$ cat src/rtl/sc_coin_pickup_ctrl_if.sv
// sc_coin_pickup_ctrl_if: collision/tick inputs and coin register controls for one coin
interface sc_coin_pickup_ctrl_if #(parameter int SCORE_W = 8);
  logic               SC_CoinCtrl_enable_InHigh;
  logic               SC_CoinCtrl_tick_InHigh;
  logic               SC_CoinCtrl_collision_InHigh;
  logic               SC_CoinCtrl_coinPresent_In;
  logic               SC_CoinCtrl_loadCoin_OutLow;
  logic               SC_CoinCtrl_clearCoin_OutLow;
  logic [SCORE_W-1:0] SC_CoinCtrl_score_Out;
  logic               SC_CoinCtrl_scoreEvent_Out;
  logic               SC_CoinCtrl_err_Out;
  modport master (
    output SC_CoinCtrl_enable_InHigh, SC_CoinCtrl_tick_InHigh, SC_CoinCtrl_collision_InHigh,
           SC_CoinCtrl_coinPresent_In,
    input  SC_CoinCtrl_loadCoin_OutLow, SC_CoinCtrl_clearCoin_OutLow, SC_CoinCtrl_score_Out,
           SC_CoinCtrl_scoreEvent_Out, SC_CoinCtrl_err_Out
  );
  modport slave (
    input  SC_CoinCtrl_enable_InHigh, SC_CoinCtrl_tick_InHigh, SC_CoinCtrl_collision_InHigh,
           SC_CoinCtrl_coinPresent_In,
    output SC_CoinCtrl_loadCoin_OutLow, SC_CoinCtrl_clearCoin_OutLow, SC_CoinCtrl_score_Out,
           SC_CoinCtrl_scoreEvent_Out, SC_CoinCtrl_err_Out
  );
endinterface

$ cat src/rtl/sc_coin_pickup_ctrl.sv
// sc_coin_pickup_ctrl: takes a visible coin on collision, scores it, and restores it after a respawn delay
module sc_coin_pickup_ctrl #(
  parameter int unsigned RESPAWN_TICKS = 100,
  parameter int          TICK_W        = 8,
  parameter int          SCORE_W       = 8,
  parameter int          CONFIRM_MAX   = 2
) (
  input logic                    SC_CoinCtrl_CLOCK_50,
  input logic                    SC_CoinCtrl_RESET_InHigh,
  sc_coin_pickup_ctrl_if.slave   io
);
  localparam int TGT = (RESPAWN_TICKS == 0) ? 1 : int'(RESPAWN_TICKS);
  localparam int CM  = (CONFIRM_MAX < 1) ? 1 : CONFIRM_MAX;
  localparam logic [TICK_W-1:0] TGT_LAST = TICK_W'(TGT - 1);
  localparam logic [TICK_W-1:0] CM_LAST  = TICK_W'(CM - 1);
  typedef enum logic [2:0] {RESTORE, IDLE, TAKE, CONFIRM, WAIT} state_t;
  state_t             state_q, state_d;
  logic [TICK_W-1:0]  cnt_q, cnt_d;
  logic [SCORE_W-1:0] score_q, score_d;
  logic               err_q, err_d, load_q, load_d, clear_q, clear_d, ev_q, ev_d;
  always_comb begin
    state_d = state_q;
    cnt_d   = cnt_q;
    score_d = score_q;
    err_d   = err_q;
    load_d  = 1'b1;
    clear_d = 1'b1;
    ev_d    = 1'b0;
    case (state_q)
      // after reset clear is still high, so RESTORE issues the pulse itself before leaving
      RESTORE: begin
        clear_d = !clear_q;
        state_d = clear_q ? RESTORE : IDLE;
      end
      IDLE: if (io.SC_CoinCtrl_enable_InHigh && io.SC_CoinCtrl_collision_InHigh &&
                io.SC_CoinCtrl_coinPresent_In) begin
        state_d = TAKE;
        load_d  = 1'b0;
      end
      TAKE: begin
        state_d = CONFIRM;
        cnt_d   = '0;
      end
      CONFIRM: if (!io.SC_CoinCtrl_coinPresent_In) begin
        score_d = &score_q ? score_q : score_q + 1'b1;
        ev_d    = 1'b1;
        state_d = WAIT;
        cnt_d   = '0;
      end else if (cnt_q == CM_LAST) begin
        err_d   = 1'b1;
        state_d = WAIT;
        cnt_d   = '0;
      end else begin
        cnt_d   = cnt_q + 1'b1;
      end
      WAIT: if (io.SC_CoinCtrl_enable_InHigh && io.SC_CoinCtrl_tick_InHigh) begin
        if (cnt_q == TGT_LAST) begin
          state_d = RESTORE;
          clear_d = 1'b0;
        end else begin
          cnt_d   = cnt_q + 1'b1;
        end
      end
      default: state_d = RESTORE;
    endcase
  end
  always_ff @(posedge SC_CoinCtrl_CLOCK_50) begin
    if (SC_CoinCtrl_RESET_InHigh) begin
      state_q <= RESTORE;
      cnt_q   <= '0;
      score_q <= '0;
      err_q   <= 1'b0;
      load_q  <= 1'b1;
      clear_q <= 1'b1;
      ev_q    <= 1'b0;
    end else begin
      state_q <= state_d;
      cnt_q   <= cnt_d;
      score_q <= score_d;
      err_q   <= err_d;
      load_q  <= load_d;
      clear_q <= clear_d;
      ev_q    <= ev_d;
    end
  end
  assign io.SC_CoinCtrl_loadCoin_OutLow  = load_q;
  assign io.SC_CoinCtrl_clearCoin_OutLow = clear_q;
  assign io.SC_CoinCtrl_score_Out        = score_q;
  assign io.SC_CoinCtrl_scoreEvent_Out   = ev_q;
  assign io.SC_CoinCtrl_err_Out          = err_q;
endmodule
$ cat src/flat_wrapper.sv
// flat-port wrapper written by rule: the top's interface ports become plain ports
module sc_coin_pickup_ctrl_flat 
#(
  parameter int unsigned RESPAWN_TICKS = 100,
  parameter int          TICK_W        = 8,
  parameter int          SCORE_W       = 8,
  parameter int          CONFIRM_MAX   = 2
)
  (SC_CoinCtrl_CLOCK_50, SC_CoinCtrl_RESET_InHigh, io_SC_CoinCtrl_enable_InHigh, io_SC_CoinCtrl_tick_InHigh, io_SC_CoinCtrl_collision_InHigh, io_SC_CoinCtrl_coinPresent_In, io_SC_CoinCtrl_loadCoin_OutLow, io_SC_CoinCtrl_clearCoin_OutLow, io_SC_CoinCtrl_score_Out, io_SC_CoinCtrl_scoreEvent_Out, io_SC_CoinCtrl_err_Out);
  sc_coin_pickup_ctrl_if #(.SCORE_W(SCORE_W)) io_i ();
  input logic SC_CoinCtrl_CLOCK_50;
  input logic SC_CoinCtrl_RESET_InHigh;
  input wire logic [$bits(io_i.SC_CoinCtrl_enable_InHigh)-1:0] io_SC_CoinCtrl_enable_InHigh;
  input wire logic [$bits(io_i.SC_CoinCtrl_tick_InHigh)-1:0] io_SC_CoinCtrl_tick_InHigh;
  input wire logic [$bits(io_i.SC_CoinCtrl_collision_InHigh)-1:0] io_SC_CoinCtrl_collision_InHigh;
  input wire logic [$bits(io_i.SC_CoinCtrl_coinPresent_In)-1:0] io_SC_CoinCtrl_coinPresent_In;
  output wire logic [$bits(io_i.SC_CoinCtrl_loadCoin_OutLow)-1:0] io_SC_CoinCtrl_loadCoin_OutLow;
  output wire logic [$bits(io_i.SC_CoinCtrl_clearCoin_OutLow)-1:0] io_SC_CoinCtrl_clearCoin_OutLow;
  output wire logic [$bits(io_i.SC_CoinCtrl_score_Out)-1:0] io_SC_CoinCtrl_score_Out;
  output wire logic [$bits(io_i.SC_CoinCtrl_scoreEvent_Out)-1:0] io_SC_CoinCtrl_scoreEvent_Out;
  output wire logic [$bits(io_i.SC_CoinCtrl_err_Out)-1:0] io_SC_CoinCtrl_err_Out;
  assign io_i.SC_CoinCtrl_enable_InHigh = io_SC_CoinCtrl_enable_InHigh;
  assign io_i.SC_CoinCtrl_tick_InHigh = io_SC_CoinCtrl_tick_InHigh;
  assign io_i.SC_CoinCtrl_collision_InHigh = io_SC_CoinCtrl_collision_InHigh;
  assign io_i.SC_CoinCtrl_coinPresent_In = io_SC_CoinCtrl_coinPresent_In;
  assign io_SC_CoinCtrl_loadCoin_OutLow = io_i.SC_CoinCtrl_loadCoin_OutLow;
  assign io_SC_CoinCtrl_clearCoin_OutLow = io_i.SC_CoinCtrl_clearCoin_OutLow;
  assign io_SC_CoinCtrl_score_Out = io_i.SC_CoinCtrl_score_Out;
  assign io_SC_CoinCtrl_scoreEvent_Out = io_i.SC_CoinCtrl_scoreEvent_Out;
  assign io_SC_CoinCtrl_err_Out = io_i.SC_CoinCtrl_err_Out;
  sc_coin_pickup_ctrl #(.RESPAWN_TICKS(RESPAWN_TICKS), .TICK_W(TICK_W), .SCORE_W(SCORE_W), .CONFIRM_MAX(CONFIRM_MAX)) u_core (.SC_CoinCtrl_CLOCK_50(SC_CoinCtrl_CLOCK_50), .SC_CoinCtrl_RESET_InHigh(SC_CoinCtrl_RESET_InHigh), .io(io_i));
endmodule
$ cat config.mk
export PLATFORM = asap7
export DESIGN_NAME = sc_coin_pickup_ctrl_flat
export DESIGN_NICKNAME = d
export VERILOG_FILES = /design/src/rtl/sc_coin_pickup_ctrl_if.sv /design/src/rtl/sc_coin_pickup_ctrl.sv /design/src/flat_wrapper.sv
export SDC_FILE = /design/constraint.sdc
export NUM_CORES = 1
export LEC_CHECK = 0
export BUFFER_PORTS_ARGS = -buffer_cell BUFx2_ASAP7_75t_R
export CORE_UTILIZATION = 49
export CORNER = BC
export DETAILED_ROUTE_END_ITERATION = 16
export PLACE_DENSITY_LB_ADDON = 0.15
export SLEW_MARGIN = 20
export SYNTH_ARGS = -nofsm -noshare
export SYNTH_HDL_FRONTEND = slang
export SYNTH_SLANG_ARGS = --single-unit
$ cat constraint.sdc
# times in ps, capacitances in fF
create_clock -name SC_CoinCtrl_CLOCK_50 -period 510 [get_ports SC_CoinCtrl_CLOCK_50]
set_clock_uncertainty 5 [all_clocks]
set_input_delay 102 -clock SC_CoinCtrl_CLOCK_50 [delete_from_list [all_inputs] [get_ports SC_CoinCtrl_CLOCK_50]]
set_output_delay 102 -clock SC_CoinCtrl_CLOCK_50 [all_outputs]
set_load 1 [all_outputs]
=== Word level (Yosys, flattened, before mapping) ===
Cells that the tools add are included.

* Add/subtract/negate cells: 2
* Eq/ne operators: 11
* Muxes and demuxes: 17
* Bitwise logic cells: 4
* Reductions and logical operators: 13

{| class="wikitable"
|+ Operators by type and width
! operator !! count
|-
| 8-bit two-way mux || 4
|-
| 8-bit one-hot mux with 3 select lines || 1
|-
| 8-bit by 1-bit adder with 8-bit output, second input constant || 2
|-
| 3-bit two-way mux || 5
|-
| 3-bit one-hot mux with 5 select lines || 1
|-
| 3-bit AND reduction || 3
|-
| 8-bit by 1-bit == test with 1-bit output, second input constant || 1
|-
| 8-bit by 7-bit == test with 1-bit output, second input constant || 1
|-
| 8-bit AND reduction || 1
|-
| 3-bit by 2-bit == test with 1-bit output, second input constant || 2
|-
| 2-bit by 1-bit inequality test with 1-bit output, second input constant || 3
|-
| 1-bit two-way mux || 5
|-
| 1-bit inverter || 4
|-
| 4-bit AND reduction || 1
|-
| 2-bit OR reduction || 2
|-
| 3-bit by 1-bit == test with 1-bit output, second input constant || 1
|-
| 3-bit == test, second input constant || 1
|-
| 1-bit logical AND || 3
|-
| 3-bit logical NOT || 1
|-
| 3-bit by 2-bit inequality test with 1-bit output, second input constant || 1
|-
| 3-bit nonzero test || 1
|-
| 2-bit inequality test, second input constant || 1
|-
| 1-bit one-hot mux with 2 select lines || 1
|-
| 1-bit logical NOT || 1
|}

* Register bits after elaboration: 23
* Bits of input ports: 6
* Output and inout port bits: 12
* Logic and storage cells: 54

=== Logic depth before layout (Yosys ltp) ===
* Depth after elaboration: 4
* Mapped depth: 6
* Depth with buffers taken out: 5

=== Least setup slack after synthesis ===
No wires, ideal clock.

* Path type: in2reg
* From: input port io_SC_CoinCtrl_coinPresent_In
* To: register u_core.score_q[2] (netlist: u_core.io.SC_CoinCtrl_score_Out[2])
* Library setup time: 15.0 ps
* Arrival: 212.0 ps
* Data required time: 490.0 ps
* Slack: 278.0 ps
* Stages on the path: 4
* Buffers on the path: 0
* Cell sequence: OR4x2 > OR4x1 > XNOR2x2 > AND2x2

* Word-level cells in the longest chain between the ends: 2

{| class="wikitable"
|+ RTL lines
! what !! RTL line !! RTL
|-
| start, declared || flat_wrapper.sv:16 || <nowiki>input wire logic [$bits(io_i.SC_CoinCtrl_coinPresent_In)-1:0] io_SC_CoinCtrl_coinPresent_In;</nowiki>
|-
| 1-bit inverter (no line) || n/a ||
|-
| 3-bit AND reduction (no line) || n/a ||
|-
| end signal, assigned || sc_coin_pickup_ctrl.sv:79 || <nowiki>score_q <= score_d;</nowiki>
|-
| end, declared || sc_coin_pickup_ctrl.sv:19 || <nowiki>logic [SCORE_W-1:0] score_q, score_d;</nowiki>
|}

No other way between the ends.
A chain may end at the register's enable or synchronous reset.

=== Worst setup path after layout ===
* From: register u_core.score_q[2] (netlist: u_core.io.SC_CoinCtrl_score_Out[2])
* To: output port io_SC_CoinCtrl_score_Out[2]

{| class="wikitable"
|+ RTL lines
! what !! RTL line !! RTL
|-
| end, declared || flat_wrapper.sv:19 || <nowiki>output wire logic [$bits(io_i.SC_CoinCtrl_score_Out)-1:0] io_SC_CoinCtrl_score_Out;</nowiki>
|}

No word-level cell between the ends.

==> metrics.cfg <==
[placement]
place_hpwl_um = 236
placed_cell_area_um2 = 20.3
port_buffers = 17
gp_congestion = 0.476

[setup_path]
cp-start-kind = flip-flop
path_cells = INVx1 -> BUFx2
required_ps = 403
path_max_fanout = 3
crit_family = flip-flops
critPathBufInv = 2
critical_path.slowest_cell = DFFHQNx1
critical-path-max-stage-delay_ps = 48
setup.worst_path.end_class = output port
arrival_ps = 114
worstSetupPathType = reg2out

[synthesis]
syn_inst = 150
synth_area_per_cell_um2 = 0.120
yosys.area_share.simple = 0.343
synth_comb_area_leader = simple AND/OR/NAND/NOR gates
ys_ff_latch = 23
synth_area_leaders = DFFHQNx1 (37%), AND3x1 (6.8%), NOR2x1 (6.8%), INVx1 (6.5%), OR3x1 (4.9%)
synth_area_um2 = 18.0
ys_top_cells_by_count = INVx1 (27), DFFHQNx1 (23), AND3x1 (14), NOR2x1 (14), OR3x1 (10)
synth_cell_type_count = 25
synth_top_area_frac = 0.372
synth_nets = 156
yosysMostFrequentCell = INVx1
synth_xor_area_frac = 0.0178
seq_area_frac_synth = 0.372
yosysTopAreaCell = DFFHQNx1
synth_ff_type = DFFHQNx1
synth_compound_area_frac = 0.189
ys_warn_count = 1
synth-async-reset-ratio = 0
synthAdderAreaFrac = 0

[sta]
setup_tns_ps = 0
final.min_clock_period_ps = 221
relSlewSlack = 0.725
max_freq_ghz = 4.53
slew_violations = 0
tightestPinTransition_ps = 88.0
fin_crit_sh = 0.433
rsz0062_at_grt = false
finalSetupViolCount = 0
finalHoldViolCount = 0
whs_ps = 42.4

[clocking]
clkTransAtPathRegs_ps = 29
numCtsBuffers = 3
cts_setup_buffers = 0
cts_root_buf = BUFx2
tritoncts = built
cts.repair.resized = 0
clk_latency_ps = 36
cts_sinks = 23
cts_hold_repair.buffers = 0
cts_max_path_buffers = 2
htreeDepth = 1

[detailed_routing]
postRouteWirelength_um = 309
wire_per_inst_um = 1.46
drc = 0
dr.pass1.iters = 2
post_drt_via_cell_ratio = 6.09
drtIter0Drc = 32
drtAntennaViolNets = 0
vias = 1291

[global_routing]
grt_pass1_vias = 1226
overflow = 0
grt_pass1_wl_um = 509
grtUsageTotal = 0.0596
grt_max_degree = 18

[floorplan]
io_pins = 18
dieArea_um2 = 65.1
dieHeight_um = 8.07
rows = 22
design.core.area_um2 = 35.6
fp.dieW_um = 8.07
initial_core_util = 0.507

[power]
power_w = 0.000124
ir_drop_uv = 1630
power_density_nw_per_um2 = 5950
p_leak_nw = 12.6

[layout]
fin_area_um2 = 20.8
drive_gt1_frac = 0.268
fillerInstances = 210
nets = 175
area_delta_synth_final_pct = 15.2
antenna_cells = 0

[min_path]
hold_path_class = reg2reg

[run_status]
status = finished, final reports clean

[job]
cap_violations = 0

## routing by layer
layer	share of wire	routed length, µm	vias up	track usage
M1	-	-	552	-
M2	0.44	135	666	0.141
M3	0.47	145	59	0.114
M4	0.058	18	14	0.0151
M5	0.029	9	0	0.0218
M6	0	0	0	0
M7	0	0	-	0
## path summary, 6_finish.rpt
kind                                                          from                             to  slack [ps]  cells past startpoint
worst min-delay path                 u_core.io.SC_CoinCtrl_err_Out  u_core.io.SC_CoinCtrl_err_Out          42                      2
worst max-delay path            u_core.io.SC_CoinCtrl_score_Out[2]    io_SC_CoinCtrl_score_Out[2]         289                      2
worst min register to register       u_core.io.SC_CoinCtrl_err_Out  u_core.io.SC_CoinCtrl_err_Out          42                      2
worst max register to register                     u_core.cnt_q[2]                u_core.cnt_q[6]         310                      5
## cells by family (layout without fill, tap and decap cells)
group | Yosys count | count (layout)
compound gates | 30 | 30
xor+xnor | 2 | 2
buf+inv | 30 | 48
flops | 23 | 23
simple gates | 65 | 65
## flip-flops by register name (all words and copies together) (netlist names)
name                                    count
u_core.cnt_q                                8
u_core.io.SC_CoinCtrl_score_Out             8
u_core.state_q                              3
u_core.io.SC_CoinCtrl_clearCoin_OutLow      1
u_core.io.SC_CoinCtrl_err_Out               1
u_core.io.SC_CoinCtrl_loadCoin_OutLow       1
u_core.io.SC_CoinCtrl_scoreEvent_Out        1
## report_power, final
part	switching, W	leakage [nW]	internal, W	total [W]
combinational	0.00000552	8.53	0.00000509	0.0000106
sequential	0.00000158	3.73	0.0000694	0.0000709
clock	0.0000208	0.359	0.0000213	0.0000421
## area by class of cell
class | count | area [µm²] | area share
sequential | 23 | 6.71 | 0.323
inverter | 27 | 1.18 | 0.0568
timing repair buffer | 17 | 1.24 | 0.0596
tap | 44 | 1.28 | 0.0618
clock buffer | 4 | 0.452 | 0.0218
multi-input combinational | 97 | 9.91 | 0.477
## cells in the final DEF, fill, tap and decap left out, types with 7 or more instances in the layout
master     n
INVx1     27
DFFHQNx1  23
BUFx2     20
NOR2x1    14
AND3x1    14
OR3x1     10
OR4x1      8
NAND2x1    7
OA21x2     7
## tightest hold or removal path, cell delays in order (launching register included)
cell and delay (ps):
DFFHQNx1 41, OA21x2 15, NOR2x1 6
## per-stage QoR
step | setup WS (ps) | std cells | utilization
finish | 289 | 212 | 0.584
global route | 283 | 212 | 0.584
CTS | 288 | 212 | 0.584
detailed placement | 257 | 208 | 0.571
global placement | 260 | 208 | 0.571
floorplan | 278 | 150 | -
Power figures use the tool's default switching activity.
